<file path="src/rtl/msrh_lrq_core_if.sv">
// rtl/msrh_lrq_core_if.sv - miss request, L2 refill and resolve signal bundle for the load refill queue
interface msrh_lrq_core_if #(
  parameter int LRQ_SIZE   = 4,
  parameter int PADDR_W    = 40,
  parameter int LINE_OFS_W = 6
);
  localparam int TAG_W  = $clog2(LRQ_SIZE);
  localparam int LINE_W = PADDR_W - LINE_OFS_W;

  logic                i_req_valid;
  logic [PADDR_W-1:0]  i_req_paddr;
  logic                o_resp_valid;
  logic [1:0]          o_resp_typ;
  logic [LRQ_SIZE-1:0] o_resp_index_oh;

  logic                o_l2_req_valid;
  logic [TAG_W-1:0]    o_l2_req_tag;
  logic [LINE_W-1:0]   o_l2_req_line;
  logic                i_l2_req_ready;

  logic                i_l2_resp_valid;
  logic [TAG_W-1:0]    i_l2_resp_tag;

  logic                o_resolve_valid;
  logic [LRQ_SIZE-1:0] o_resolve_index_oh;
  logic                o_full;

  // Requester / L2 side: drives the i_* signals, observes the o_* signals.
  modport master (
    output i_req_valid, i_req_paddr, i_l2_req_ready, i_l2_resp_valid, i_l2_resp_tag,
    input  o_resp_valid, o_resp_typ, o_resp_index_oh, o_l2_req_valid, o_l2_req_tag,
           o_l2_req_line, o_resolve_valid, o_resolve_index_oh, o_full
  );

  // Queue side.
  modport slave (
    input  i_req_valid, i_req_paddr, i_l2_req_ready, i_l2_resp_valid, i_l2_resp_tag,
    output o_resp_valid, o_resp_typ, o_resp_index_oh, o_l2_req_valid, o_l2_req_tag,
           o_l2_req_line, o_resolve_valid, o_resolve_index_oh, o_full
  );
endinterface

</file>
<file path="src/rtl/msrh_lrq_core.sv">
// rtl/msrh_lrq_core.sv - load refill queue: miss merge, L2 refill request and resolve broadcast
module msrh_lrq_core #(
  parameter int LRQ_SIZE   = 4,
  parameter int PADDR_W    = 40,
  parameter int LINE_OFS_W = 6
) (
  input logic              i_clk,
  input logic              i_reset,
  msrh_lrq_core_if.slave   lrq
);
  localparam int TAG_W  = $clog2(LRQ_SIZE);
  localparam int LINE_W = PADDR_W - LINE_OFS_W;

  typedef enum logic [1:0] {
    ST_FREE      = 2'd0,
    ST_WAIT_REQ  = 2'd1,
    ST_WAIT_RESP = 2'd2,
    ST_RESOLVE   = 2'd3
  } entry_state_e;

  entry_state_e        state_q [LRQ_SIZE];
  entry_state_e        state_d [LRQ_SIZE];
  logic [LINE_W-1:0]   line_q  [LRQ_SIZE];

  logic [LINE_W-1:0]   req_line;
  logic [LRQ_SIZE-1:0] hit;
  logic [LRQ_SIZE-1:0] free_vec;
  logic [LRQ_SIZE-1:0] free_oh;
  logic [LRQ_SIZE-1:0] alloc_oh;
  logic [LRQ_SIZE-1:0] resolve_vec;
  logic                wr_any;
  logic [TAG_W-1:0]    wr_idx;
  logic                lock_q;
  logic [TAG_W-1:0]    lock_idx_q;
  logic                l2_valid;
  logic [TAG_W-1:0]    l2_idx;
  logic                l2_hs;
  logic                full;
  logic                unused_ofs;

  assign req_line   = lrq.i_req_paddr[PADDR_W-1:LINE_OFS_W];
  assign unused_ofs = ^lrq.i_req_paddr[LINE_OFS_W-1:0];

  // Per-entry classification: line hit, free slots, resolving slot, lowest WAIT_REQ entry.
  always_comb begin
    hit         = '0;
    free_vec    = '0;
    resolve_vec = '0;
    wr_any      = 1'b0;
    wr_idx      = '0;
    for (int i = 0; i < LRQ_SIZE; i++) begin
      free_vec[i]    = (state_q[i] == ST_FREE);
      hit[i]         = (state_q[i] != ST_FREE) && (line_q[i] == req_line);
      resolve_vec[i] = (state_q[i] == ST_RESOLVE);
    end
    for (int i = LRQ_SIZE - 1; i >= 0; i--) begin
      if (state_q[i] == ST_WAIT_REQ) begin
        wr_any = 1'b1;
        wr_idx = TAG_W'(i);
      end
    end
  end

  // Lowest FREE entry; an entry leaving RESOLVE is not FREE yet, so it cannot be reused this cycle.
  assign free_oh  = free_vec & (~free_vec + LRQ_SIZE'(1));
  assign full     = (free_vec == '0);
  assign alloc_oh = (lrq.i_req_valid && (hit == '0) && !full) ? free_oh : '0;

  // Miss response classification.
  always_comb begin
    lrq.o_resp_typ      = 2'b00;
    lrq.o_resp_index_oh = '0;
    if (lrq.i_req_valid) begin
      if (hit != '0) begin
        lrq.o_resp_typ      = 2'b01;
        lrq.o_resp_index_oh = hit;
      end else if (full) begin
        lrq.o_resp_typ = 2'b10;
      end
    end
  end

  // A stalled L2 request is pinned so a later, lower-index allocation cannot swap it out.
  assign l2_valid = lock_q | wr_any;
  assign l2_idx   = lock_q ? lock_idx_q : wr_idx;
  assign l2_hs    = l2_valid & lrq.i_l2_req_ready;

  assign lrq.o_resp_valid       = lrq.i_req_valid;
  assign lrq.o_l2_req_valid     = l2_valid;
  assign lrq.o_l2_req_tag       = l2_idx;
  assign lrq.o_l2_req_line      = line_q[l2_idx];
  assign lrq.o_resolve_valid    = (resolve_vec != '0);
  assign lrq.o_resolve_index_oh = resolve_vec;
  assign lrq.o_full             = full;

  // Per-entry lifecycle: FREE -> WAIT_REQ -> WAIT_RESP -> RESOLVE -> FREE.
  always_comb begin
    for (int i = 0; i < LRQ_SIZE; i++) begin
      state_d[i] = state_q[i];
      case (state_q[i])
        ST_FREE:      if (alloc_oh[i]) state_d[i] = ST_WAIT_REQ;
        ST_WAIT_REQ:  if (l2_hs && (l2_idx == TAG_W'(i))) state_d[i] = ST_WAIT_RESP;
        ST_WAIT_RESP: if (lrq.i_l2_resp_valid && (lrq.i_l2_resp_tag == TAG_W'(i))) state_d[i] = ST_RESOLVE;
        default:      state_d[i] = ST_FREE;
      endcase
    end
  end

  // Entry state, line capture on allocation, and L2 request pinning.
  always_ff @(posedge i_clk) begin
    if (i_reset) begin
      for (int i = 0; i < LRQ_SIZE; i++) begin
        state_q[i] <= ST_FREE;
        line_q[i]  <= '0;
      end
      lock_q     <= 1'b0;
      lock_idx_q <= '0;
    end else begin
      for (int i = 0; i < LRQ_SIZE; i++) begin
        state_q[i] <= state_d[i];
        if (alloc_oh[i]) line_q[i] <= req_line;
      end
      lock_q     <= l2_valid & ~lrq.i_l2_req_ready;
      lock_idx_q <= l2_idx;
    end
  end
endmodule

</file>
<file path="src/flat_wrapper.sv">
// flat-port wrapper written by rule: the top's interface ports become plain ports
module msrh_lrq_core_flat 
#(
  parameter int LRQ_SIZE   = 4,
  parameter int PADDR_W    = 40,
  parameter int LINE_OFS_W = 6
)
  (i_clk, i_reset, lrq_i_req_valid, lrq_i_req_paddr, lrq_i_l2_req_ready, lrq_i_l2_resp_valid, lrq_i_l2_resp_tag, lrq_o_resp_valid, lrq_o_resp_typ, lrq_o_resp_index_oh, lrq_o_l2_req_valid, lrq_o_l2_req_tag, lrq_o_l2_req_line, lrq_o_resolve_valid, lrq_o_resolve_index_oh, lrq_o_full);
  msrh_lrq_core_if #(.LRQ_SIZE(LRQ_SIZE), .PADDR_W(PADDR_W), .LINE_OFS_W(LINE_OFS_W)) lrq_i ();
  input logic i_clk;
  input logic i_reset;
  input wire logic [$bits(lrq_i.i_req_valid)-1:0] lrq_i_req_valid;
  input wire logic [$bits(lrq_i.i_req_paddr)-1:0] lrq_i_req_paddr;
  input wire logic [$bits(lrq_i.i_l2_req_ready)-1:0] lrq_i_l2_req_ready;
  input wire logic [$bits(lrq_i.i_l2_resp_valid)-1:0] lrq_i_l2_resp_valid;
  input wire logic [$bits(lrq_i.i_l2_resp_tag)-1:0] lrq_i_l2_resp_tag;
  output wire logic [$bits(lrq_i.o_resp_valid)-1:0] lrq_o_resp_valid;
  output wire logic [$bits(lrq_i.o_resp_typ)-1:0] lrq_o_resp_typ;
  output wire logic [$bits(lrq_i.o_resp_index_oh)-1:0] lrq_o_resp_index_oh;
  output wire logic [$bits(lrq_i.o_l2_req_valid)-1:0] lrq_o_l2_req_valid;
  output wire logic [$bits(lrq_i.o_l2_req_tag)-1:0] lrq_o_l2_req_tag;
  output wire logic [$bits(lrq_i.o_l2_req_line)-1:0] lrq_o_l2_req_line;
  output wire logic [$bits(lrq_i.o_resolve_valid)-1:0] lrq_o_resolve_valid;
  output wire logic [$bits(lrq_i.o_resolve_index_oh)-1:0] lrq_o_resolve_index_oh;
  output wire logic [$bits(lrq_i.o_full)-1:0] lrq_o_full;
  assign lrq_i.i_req_valid = lrq_i_req_valid;
  assign lrq_i.i_req_paddr = lrq_i_req_paddr;
  assign lrq_i.i_l2_req_ready = lrq_i_l2_req_ready;
  assign lrq_i.i_l2_resp_valid = lrq_i_l2_resp_valid;
  assign lrq_i.i_l2_resp_tag = lrq_i_l2_resp_tag;
  assign lrq_o_resp_valid = lrq_i.o_resp_valid;
  assign lrq_o_resp_typ = lrq_i.o_resp_typ;
  assign lrq_o_resp_index_oh = lrq_i.o_resp_index_oh;
  assign lrq_o_l2_req_valid = lrq_i.o_l2_req_valid;
  assign lrq_o_l2_req_tag = lrq_i.o_l2_req_tag;
  assign lrq_o_l2_req_line = lrq_i.o_l2_req_line;
  assign lrq_o_resolve_valid = lrq_i.o_resolve_valid;
  assign lrq_o_resolve_index_oh = lrq_i.o_resolve_index_oh;
  assign lrq_o_full = lrq_i.o_full;
  msrh_lrq_core #(.LRQ_SIZE(LRQ_SIZE), .PADDR_W(PADDR_W), .LINE_OFS_W(LINE_OFS_W)) u_core (.i_clk(i_clk), .i_reset(i_reset), .lrq(lrq_i));
endmodule
</file>
<file path="config.mk">
export PLATFORM = ihp-sg13g2
export DESIGN_NAME = msrh_lrq_core_flat
export DESIGN_NICKNAME = d
export VERILOG_FILES = /design/src/rtl/msrh_lrq_core_if.sv /design/src/rtl/msrh_lrq_core.sv /design/src/flat_wrapper.sv
export SDC_FILE = /design/constraint.sdc
export NUM_CORES = 1
export LEC_CHECK = 0
export ABC_AREA = 1
export BUFFER_PORTS_ARGS = -buffer_cell sg13g2_buf_2
export CAP_MARGIN = 20
export CELL_PAD_IN_SITES_DETAIL_PLACEMENT = 1
export CELL_PAD_IN_SITES_GLOBAL_PLACEMENT = 1
export CORE_MARGIN = 20
export CORE_UTILIZATION = 44
export DETAILED_ROUTE_END_ITERATION = 10
export HOLD_SLACK_MARGIN = 0.05
export PLACE_DENSITY = 0.81
export REMOVE_ABC_BUFFERS = 1
export SLEW_MARGIN = 0
export SYNTH_ARGS = -nofsm -noshare
export SYNTH_HDL_FRONTEND = slang
export SYNTH_SLANG_ARGS = --single-unit
</file>
<file path="constraint.sdc">
create_clock -name i_clk -period 1.3 [get_ports i_clk]
set_input_delay 0.195 -clock i_clk [delete_from_list [all_inputs] [get_ports i_clk]]
set_output_delay 0.195 -clock i_clk [all_outputs]
set_load 0.02 [all_outputs]
</file>
==> results of run 1 <==
[power breakdown]
group          switching [mW]  internal [mW]
Combinational            3.75           2.91
Sequential              0.377           6.85
Clock                    2.04           3.69
[sequential cells by signal, summed over array words and instances, names as in the netlist]
name / count
u_core.line_q: 136
u_core.lock_idx_q: 2
u_core.lock_q: 1
u_core.state_q: 8
[timing repair]
action / in CTS / in global routing
setup endpoints to repair: 188 / 192
cloned: 0 / 0
setup buffers: 71 / 50
hold buffers: 1 / 0
pin swaps: 88 / 73
hold endpoints to repair: 1 / 0
gates resized for setup: 177 / 153
[metrics by stage]
step	utilization	setup TNS (ns)	area, um2
3_5_place_dp	0.564	-88.54	24700
2_1_floorplan	-	-275.63	18600
4_1_cts	0.636	-84.52	27800
3_3_place_gp	0.564	-78.95	24700
5_1_grt	0.666	-140.75	29100
6_report	0.666	-132.31	29100
[kinds of logic after synthesis]
group,share of synthesized area
AND/OR/NAND/NOR,0.300
XOR/XNOR,0.0431
other,0.000371
buffers and inverters,0.154
AO/OA/AOI/OAI,0.134
flip-flops,0.369
[layout by cell type (no fill, tap or decap), types with 7 or more instances in the layout]
cell type and count:
xnor2_1 35, buf_8 122, nand4_1 27, buf_2 159
nor3_1 12, nor4_2 7, inv_8 20, nand2_2 83
nor2b_2 9, nand2_1 133, nor2_2 88, inv_4 12
nor3_2 13, nand2b_1 13, and2_1 11, inv_1 96
o21ai_1 158, dfrbpq_1 101, tiehi 147, inv_2 21
nor2_1 78, nor2b_1 8, buf_16 41, xor2_1 23
a21oi_1 24, a22oi_1 77, dfrbpq_2 46, nand3b_1 9
buf_4 11, nand3_1 173, buf_1 469
[worst max-delay path by stage]
stage / start / endpoint / slack, ns / depth (start not counted)
floorplan: i_reset / u_core.line_q[2][0]$_SDFFCE_PN0P_ / -1.93 / 3
global placement: lrq_i_req_paddr[7] / lrq_o_resp_index_oh[1] / -0.66 / 9
detailed placement: lrq_i_req_paddr[7] / lrq_o_resp_index_oh[1] / -0.66 / 9
CTS: u_core.state_q[2][0]$_SDFFE_PP0P_ / lrq_o_l2_req_line[25] / -0.74 / 14
global route: u_core.state_q[2][0]$_SDFFE_PP0P_ / lrq_o_l2_req_line[25] / -0.98 / 16
finish: u_core.state_q[2][0]$_SDFFE_PP0P_ / lrq_o_l2_req_line[12] / -0.88 / 14
[routing by layer]
layer   vias to the layer above  track usage  routed length, um  part of all wire
Metal1                     6314            -                  -                 -
Metal2                     7808        0.459              43400              0.43
Metal3                     1867        0.248              37000              0.37
Metal4                       89       0.0613              19500              0.19
Metal5                        -      0.00244                740            0.0074
[critical path, stage by stage (launching register included)]
cell and delay [ns]:
dfrbpq_1 0.18, inv_2 0.03, buf_2 0.07, nor2_2 0.04, inv_2 0.04, a21o_1 0.12, nand3_1 0.09, o21ai_1 0.15
buf_1 0.17, nor2_2 0.08, buf_8 0.12, buf_8 0.09, a22oi_1 0.13, nand2_1 0.15, buf_2 0.14
[area by class of cell]
type | count | area [um2] | area share
multi-input cells | 1000 | 9840 | 0.338
clock buffers | 49 | 1500 | 0.0516
repair buffers | 754 | 8260 | 0.283
inverters | 136 | 1100 | 0.0377
tie cells | 147 | 1070 | 0.0366
clock inverters | 13 | 70.8 | 0.00243
flip-flops and latches | 147 | 7280 | 0.250
==> impl_results.md, run 1 <==
* Synth Area per Inst at 14.1 um2
* Gpl congestion at ~0.62
* Hold Fails Final Rpt at 0
* CP Capture Type: primary output
* Leakage at approximately 850 nW
* Final slew viol count at 0
* Synthesis-to-layout area growth at 49.0%
* Synth Instances at 1381
* Violated checks: max-fanout violations, negative setup slack
* Die Y at around 250 um
* N_diodes at 0
* Cell depth of the worst min-delay path at 3
* Arr. time, crit path at 1.99 ns
* Residual DRC at 0
* Share of post-route cells with drive strength above 1 at 0.285
* Final Skew at around 0.012 ns
* CTS sink count at between 100 and 150
* Minimum clock period after layout at 2.18 ns
* HP Class: primary input to flip-flop
* Final ANT Viol Nets at 0
* Flop2flop setup slack at -0.86 ns
* CTS tree: done
* Non-Filler Instances at 2246
* CTS Buf Count at 49
* Required @ worst endpoint at 1.11 ns
* Worst-case reg-to-reg path depth at 19
* Synth warn at 1
* Most frequent cell after synthesis: nand2_1
* Nets at 2282
* Syn Std Cell Area at just under 0.02 mm2
* Vias in the first global route at 14581
* Setup violations, final at 190
* Startpoint types: flip-flop
* IO Pins at 97
* Worst-margin pin slew at approximately 0.29 ns
* Synth cell count leaders: nand2_1, nand3_1, o21ai_1
* Power Density at between 600 and 700 mW/mm2
* CP max FO at 8
* Iteration-0 DRC Markers at between 2000 and 2500
* Hold Startpoint: i_reset
* Outcome: complete, but fails checks
* Yosys top cell area share at 0.369
* WL/cell at approximately 45 um
* Fmax at 458 MHz
* Global-route wire length before repair at approximately 130000 um
* DRT Wirelength at slightly above 100000 um
* Antenna violations before repair at 0
* Die width at between 200 and 300 um
* Die Area at 0.0629 mm2
* Hold Slack at ~0.12 ns
* Synth area leader: dfrbpq_1
* Post-route worst setup slack at -0.883 ns
* Hold worst-path end: u_core.state_q[2][1]$_SDFFE_PP0P_
* Pre-CTS WS at -0.664 ns
* Register area share after synthesis at 0.369
* Largest net degree at the start of global routing at 17
* Worst ir drop on vdd at 18300 uV
* Final worst-path cycle share at 1.68
* Worst R2R End: u_core.line_q[0][32]$_SDFFCE_PN0P_
* RSZ-0062 raised after global routing: true
* Rows at 55
* Total number of vias at around 16000
* Core area at between 0.04 and 0.05 mm2
* Reg clk slew, reported paths at 0.03 ns
* Crit path kind: flip-flop to primary output
* Fillers at 3089
* Pins over their fanout limit at 1
* Htree depth at 5
* Worst flop-to-flop path startpoint: u_core.line_q[3][11]$_SDFFCE_PN0P_
* Skew-Pair Late Insertion Delay at ~0.39 ns
* Dpl cells at about 2100
* GRT Overall Usage at 0.185
* Relative slew slack at 0.886
* N_taps at 0
* I/O Buffers at 90
* Main area contributors after synthesis: dfrbpq_1, nand3_1, o21ai_1
* Vias per inst at ~7
* Yosys reg bits at about 150
* Initial Utilization at 0.447
* Unique masters post-synth at 34
* Overflow after GRT at 0
* Root Driver: buf_8
* Final Total Pwr at 19.6 mW
* Max-cap viol count at 0
* Ys flop type: dfrbpq_1
* Clock buffer depth at 3
* Estimated wirelength of the detail-placed design at approximately 58000 um
* DRT Pass-1 Iters at 5
Note: power is estimated with default switching activity, not from simulation.
==> run 2, diff against run 1 <==
--- a/config.mk
+++ b/config.mk
@@ -6,15 +6,15 @@
 export NUM_CORES = 1
 export LEC_CHECK = 0
 export ABC_AREA = 1
-export BUFFER_PORTS_ARGS = -buffer_cell sg13g2_buf_2
+export BUFFER_PORTS_ARGS = -buffer_cell sg13g2_buf_4
 export CAP_MARGIN = 20
 export CELL_PAD_IN_SITES_DETAIL_PLACEMENT = 1
 export CELL_PAD_IN_SITES_GLOBAL_PLACEMENT = 1
 export CORE_MARGIN = 20
-export CORE_UTILIZATION = 44
+export CORE_UTILIZATION = 48
 export DETAILED_ROUTE_END_ITERATION = 10
 export HOLD_SLACK_MARGIN = 0.05
-export PLACE_DENSITY = 0.81
+export PLACE_DENSITY = 0.84
 export REMOVE_ABC_BUFFERS = 1
 export SLEW_MARGIN = 0
 export SYNTH_ARGS = -nofsm -noshare
==> constraint.sdc (replaced) <==
create_clock -name i_clk -period 2.4 [get_ports i_clk]
set_input_delay 0.36 -clock i_clk [delete_from_list [all_inputs] [get_ports i_clk]]
set_output_delay 0.36 -clock i_clk [all_outputs]
set_load 0.02 [all_outputs]
==> impl_results.md, run 2 (same netlist as run 1, synthesis figures left out) <==
* Outcome: complete, but fails checks
* Violated checks: max-fanout violations
* Power Density at 392 mW/mm2 (-42%)
* Fillers at 2868 (-7.2%)
* Slowest cell on the critical path: xor2_1
* CTS Buf Count at 49 (unchanged)
* Final ANT Viol Nets at 0 (unchanged)
* Worst stage delay on the critical path at 0.31 ns (+0.13 ns)
* Leakage at 1010 nW (+19%)
* Htree depth at 5 (unchanged)
* Final Skew at 0.00873 ns (-0.00371 ns)
* Fmax at around 440 MHz
* Synthesis-to-layout area growth at 15.4%
* N_taps at 0 (unchanged)
* Share of post-route cells with drive strength above 1 at 0.177 (-0.108)
* WL/cell at 36.0 um (-20%)
* CP Capture Type: primary output
* Final slew viol count at 0 (unchanged)
* Overflow after GRT at 0 (unchanged)
* Initial Utilization at 0.493 (+0.0461)
* CTS sink count at 147 (unchanged)
* Vias in the first global route at 11024 (-24%)
* Antenna violations before repair at 0 (unchanged)
* Non-Filler Instances at 1701 (-24%)
* Die Y at 242 um (-3.6%)
* Minimum clock period after layout at roughly 2.3 ns
* Final instance area at 0.0225 mm2 (-23%)
* Pins over their fanout limit at 1 (unchanged)
* Crit path kind: flip-flop to primary output
* Core area at 0.0396 mm2 (-9.3%)
* Estimated wirelength of the detail-placed design at 48800 um (-15%)
* Iteration-0 DRC Markers at 837 (-61%)
* Post-Route Setup TNS at 0 ns (+132.31 ns)
* Worst ir drop on vdd at 9600 uV (-48%)
* Most frequent cells in the layout: nand2_1, nand3_1, o21ai_1
* Die width at 242 um (-3.6%)
* Skew-Pair Late Insertion Delay at 0.38 ns (about the same)
* Total number of vias at 11152 (-31%)
* Worst-path cell chain: xor2_1 -> nor3_1 -> nand2_1 -> nor2_2 -> nand2_2 -> nor2b_2 -> nor2_2 -> nand3_1 -> buf_1 -> nor2b_1 -> buf_4
* Post-layout util at 0.569 (-0.0974)
* Most common cell after layout, fill and taps aside: nand2_1
* Relative slew slack at 0.870 (-0.0162)
* N_diodes at 0 (unchanged)
* Arr. time, crit path at 1.90 ns (-0.09 ns)
* Setup violations, final at 0 (-100%)
* CP max FO at 3 (-5)
* Vias per inst at 6.56 (-8.4%)
* Gpl congestion at 0.627 (+0.98%)
* Clock buffer depth at 3 (unchanged)
* Root Driver: buf_8
* Die Area at 0.0584 mm2 (-7.0%)
* IO Pins at 97 (unchanged)
* DRT Wirelength at 61300 um (-39%)
* CTS tree: done
* Dpl cells at 1633 (-21%)
* Startpoint types: flip-flop
* GRT Overall Usage at 0.137 (-0.0478)
* Global-route wire length before repair at 88800 um (-29%)
* Post-Place Cell Area at 0.0208 mm2 (-16%)
* Pre-CTS WS at 0.222 ns (+0.886 ns)
* Reg clk slew, reported paths at 0.03 ns (about the same)
* Required @ worst endpoint at 2.04 ns (+0.93 ns)
* Largest regs: u_core.line_q (136), u_core.state_q (8), u_core.lock_idx_q (2)
* Largest net degree at the start of global routing at 17 (unchanged)
* Final worst-path cycle share at 0.944
* Rows at 52 (-5.5%)
* Residual DRC at 0 (unchanged)
* CP dominant cell by count: nor2_2
* Buf/Inv on CP at 2 (-5)
* HP Class: primary input to flip-flop
* DRT Pass-1 Iters at 5 (unchanged)
* Max reg flops at 136 (unchanged)
* Max-cap viol count at 0 (unchanged)
* I/O Buffers at 90 (unchanged)
* Post-route worst setup slack at 0.135 ns (+1.02 ns)
* Crit path max-delay family: simple AND/OR/NAND/NOR gates
* Nets at 1737 (-24%)
* Worst-margin pin slew at 0.326 ns (+0.0407 ns)
* Hold Fails Final Rpt at 0 (unchanged)
* Most flops, register: u_core.line_q
## run 2: path summary, 6_finish.rpt
path / startpoint / to / slack (ns) / cells after the start
worst max-delay path: u_core.line_q[2][19]$_SDFFCE_PN0P_ / lrq_o_resp_typ[1] / 0.14 / 11
worst min register to register: u_core.line_q[2][17]$_SDFFCE_PN0P_ / u_core.line_q[2][17]$_SDFFCE_PN0P_ / 0.32 / 2
worst max register to register: u_core.line_q[2][19]$_SDFFCE_PN0P_ / u_core.line_q[3][4]$_SDFFCE_PN0P_ / 0.36 / 14
worst min-delay path: lrq_i_l2_req_ready / u_core.lock_q$_SDFF_PP0_ / 0.11 / 2
## run 2: power breakdown
group	total, mW	switching, mW	internal (mW)
registers	3.94	0.237	3.70
logic	1.97	1.29	0.685
clock network	2.93	0.933	1.99
## run 2: layout make-up
class / count / area, um2 / area share
Inverter: 136 / 1050 / 0.0465
Sequential cell: 147 / 7200 / 0.319
Multi-Input combinational cell: 1000 / 9330 / 0.414
Timing Repair Buffer: 209 / 2320 / 0.103
Clock buffer: 49 / 1500 / 0.0667
Tie cell: 147 / 1070 / 0.0473
Clock inverter: 13 / 70.8 / 0.00314
## run 2: stage by stage
stage                     power (mW)  hold slack (ns)
final                           8.84            0.112
after global routing            9.13           0.0745
after CTS                       8.77           0.0882
after detailed placement        5.82            0.311
after global placement          5.76            0.298
after floorplan                 4.84            0.283
## run 2: layer usage
layer	vias up	track usage	wire, um
Metal5	-	0	42
Metal4	8	0.0111	4810
Metal3	589	0.219	27400
Metal2	5338	0.333	29100
Metal1	5217	-	-
## run 2: what timing repair did
item,CTS,global route
gates resized for setup,2,11
endpoints found under the setup margin,17,34
pin swaps,1,1
hold endpoints to repair,0,0
hold buffers,0,0
setup buffers,3,3
==> run 3, diff against run 2 <==
--- a/config.mk
+++ b/config.mk
@@ -15,6 +15,7 @@
 export DETAILED_ROUTE_END_ITERATION = 10
 export HOLD_SLACK_MARGIN = 0.05
 export PLACE_DENSITY = 0.84
+export RECOVER_POWER = 100
 export REMOVE_ABC_BUFFERS = 1
 export SLEW_MARGIN = 0
 export SYNTH_ARGS = -nofsm -noshare
==> impl_results.md, run 3 (same netlist as run 1, synthesis figures left out) <==
* Share of post-route cells with drive strength above 1 at 0.173 (-0.00353)
* Post-route worst setup slack at 0.142 ns (+0.00688 ns)
* Gpl congestion at 0.627 (unchanged)
* DRT Wirelength at 61300 um (about the same)
* Clock buffer depth at 3 (unchanged)
* Max reg flops at 136 (unchanged)
* Most flops, register: u_core.line_q
* Worst ir drop on vdd at 9600 uV (about the same)
* Violated checks: max-fanout violations
* Clock share of power at 0.332 (about the same)
* CTS Buf Count at 49 (unchanged)
* Hold Fails Final Rpt at 0 (unchanged)
* Final Total Pwr at 8.84 mW (about the same)
* Iteration-0 DRC Markers at 836 (-0.12%)
* Residual DRC at 0 (unchanged)
* Most frequent cells in the layout: nand2_1, nand3_1, o21ai_1
* Total number of vias at 11162 (+0.090%)
* Minimum clock period after layout at 2.26 ns (-0.00688 ns)
* Post-layout util at 0.568 (-0.00110)
* Dpl cells at 1633 (unchanged)
* IO Pins at 97 (unchanged)
* Switching part of the total at 0.278 (about the same)
* Metal2 WL at 29000 um (-0.27%)
* Crit path kind: flip-flop to primary output
* Initial Utilization at 0.493 (unchanged)
* Startpoint types: flip-flop
* Combinational Power Share at 0.223 (about the same)
* Worst R2R End: u_core.line_q[3][4]$_SDFFCE_PN0P_
* Skew-Pair Late Insertion Delay at 0.38 ns (about the same)
* Hold Slack at 0.113 ns (+0.00136 ns)
* N_diodes at 0 (unchanged)
* Post-Place Cell Area at 0.0208 mm2 (unchanged)
* Root Driver: buf_8
* Most common cell after layout, fill and taps aside: nand2_1
* Core area at 0.0396 mm2 (unchanged)
* Estimated wirelength of the detail-placed design at 48800 um (unchanged)
* Final ANT Viol Nets at 0 (unchanged)
* Outcome: complete, but fails checks
* Metal4 wire length at 4810 um (about the same)
* CP Capture Type: primary output
* Htree depth at 5 (unchanged)
* Final slew viol count at 0 (unchanged)
* Die Area at 0.0584 mm2 (unchanged)
* Sw Pwr at 2.46 mW (about the same)
* Multi-input gate area at 0.00933 mm2 (unchanged)
* WL/cell at 36.0 um (about the same)
* GRT Overall Usage at 0.137 (unchanged)
* Die Y at 242 um (unchanged)
* Hold_buf cts at 0 (unchanged)
* Fmax at 443 MHz (+0.30%)
* Antenna violations before repair at 0 (unchanged)
* Vias per inst at 6.56 (about the same)
* Overflow after GRT at 0 (unchanged)
* Die width at 242 um (unchanged)
* Final worst-path cycle share at 0.941 (-0.00287)
* N_taps at 0 (unchanged)
* Nets at 1737 (unchanged)
* Required @ worst endpoint at 2.04 ns (about the same)
* Setup violations, final at 0 (unchanged)
* Final Skew at 0.00878 ns (+0.0000584 ns)
* Reg power frac at 0.446 (about the same)
* Int Pwr at 6.38 mW (about the same)
* Sequential cell area at 0.00720 mm2 (unchanged)
* Max-cap viol count at 0 (unchanged)
* Non-Filler Instances at 1701 (unchanged)
* Synthesis-to-layout area growth at 15.2%
* CP max FO at 3 (unchanged)
* Power Density at 393 mW/mm2 (+0.14%)
* Relative slew slack at 0.872 (+0.00245)
* Fillers at 2874 (+0.21%)
* CTS sink count at 147 (unchanged)
* Arr. time, crit path at 1.90 ns (about the same)
* I/O Buffers at 90 (unchanged)
* CTS tree: done
* Crit path launch: u_core.line_q[2][19]$_SDFFCE_PN0P_
* Pre-CTS WS at 0.222 ns (unchanged)
* Worst-case reg-to-reg path depth at 15 (+1)
* Routed wl Metal3 at 27300 um (about the same)
* Rows at 52 (unchanged)
* HP Class: primary input to flip-flop
* Worst flop-to-flop path startpoint: u_core.line_q[2][12]$_SDFFCE_PN0P_
* Largest net degree at the start of global routing at 17 (unchanged)
* Largest regs: u_core.line_q (136), u_core.state_q (8), u_core.lock_idx_q (2)
* DRT Pass-1 Iters at 4 (-1)
* CP endpoint: lrq_o_resp_typ[1]
* Pins over their fanout limit at 1 (unchanged)
* Post-Route Setup TNS at 0 ns (unchanged)
* Reg clk slew, reported paths at 0.03 ns (about the same)
* Final instance area at 0.0225 mm2 (-0.19%)
* Leakage at 1010 nW (about the same)
* Vias in the first global route at 11024 (unchanged)
* Global-route wire length before repair at 88800 um (unchanged)
* Worst-margin pin slew at 0.320 ns (-0.00615 ns)
* Flop2flop setup slack at 0.37 ns (about the same)
[run 3: cell count changes in the layout (fill, tap and decap cells not counted)]
cell / delta
buf_1: +6
buf_4: -6
[run 3: area by class of cell]
cell class              count  area share
clock buffers              49      0.0668
clock inverters            13     0.00314
inverters                 136      0.0466
multi-input cells        1000       0.415
flip-flops and latches    147       0.320
tie cells                 147      0.0474
repair buffers            209       0.101
[run 3: repair_timing]
| action | in CTS | in global routing |
|---|---|---|
| pin swaps | 1 | 1 |
| resized for setup | 2 | 11 |
| setup endpoints to repair | 17 | 34 |
| setup buffers | 3 | 3 |
[run 3: per-layer routing]
| metal | GRT usage | vias up | part of all wire |
|---|---|---|---|
| Metal1 | - | 5219 | - |
| Metal2 | 0.333 | 5366 | 0.47 |
| Metal3 | 0.219 | 564 | 0.45 |
| Metal4 | 0.0111 | 13 | 0.078 |
| Metal5 | 0 | - | 0.0020 |
[run 3: worst min-delay path by stage]
stage | startpoint | to | slack [ns] | cells past startpoint
3_5_place_dp | u_core.line_q[3][5]$_SDFFCE_PN0P_ | u_core.line_q[3][5]$_SDFFCE_PN0P_ | 0.31 | 2
6_report | lrq_i_l2_req_ready | u_core.lock_q$_SDFF_PP0_ | 0.11 | 2
5_1_grt | lrq_i_l2_req_ready | u_core.lock_q$_SDFF_PP0_ | 0.07 | 2
2_1_floorplan | u_core.line_q[1][26]$_SDFFCE_PN0P_ | u_core.line_q[1][26]$_SDFFCE_PN0P_ | 0.28 | 2
3_3_place_gp | u_core.line_q[3][22]$_SDFFCE_PN0P_ | u_core.line_q[3][22]$_SDFFCE_PN0P_ | 0.30 | 2
4_1_cts | lrq_i_l2_req_ready | u_core.lock_q$_SDFF_PP0_ | 0.09 | 2
[run 3: power by group through the flow]
stage / clock [mW] / sequential [mW] / combinational (mW)
6_report: 2.93 / 3.94 / 1.97
4_1_cts: 2.92 / 3.93 / 1.92
2_1_floorplan: 0 / 3.85 / 0.984
5_1_grt: 3.04 / 3.96 / 2.13
3_3_place_gp: 0 / 3.95 / 1.82
3_5_place_dp: 0 / 3.96 / 1.86
[run 3: worst max-delay path: stages (launching register included)]
cell and delay (ns):
dfrbpq_1 0.21, xor2_1 0.30, nor3_1 0.11, nand2_1 0.10, nor2_2 0.07, nand2_2 0.04, nor2b_2 0.03, nor2_2 0.07
nand3_1 0.23, buf_1 0.14, nor2b_1 0.09, buf_4 0.13
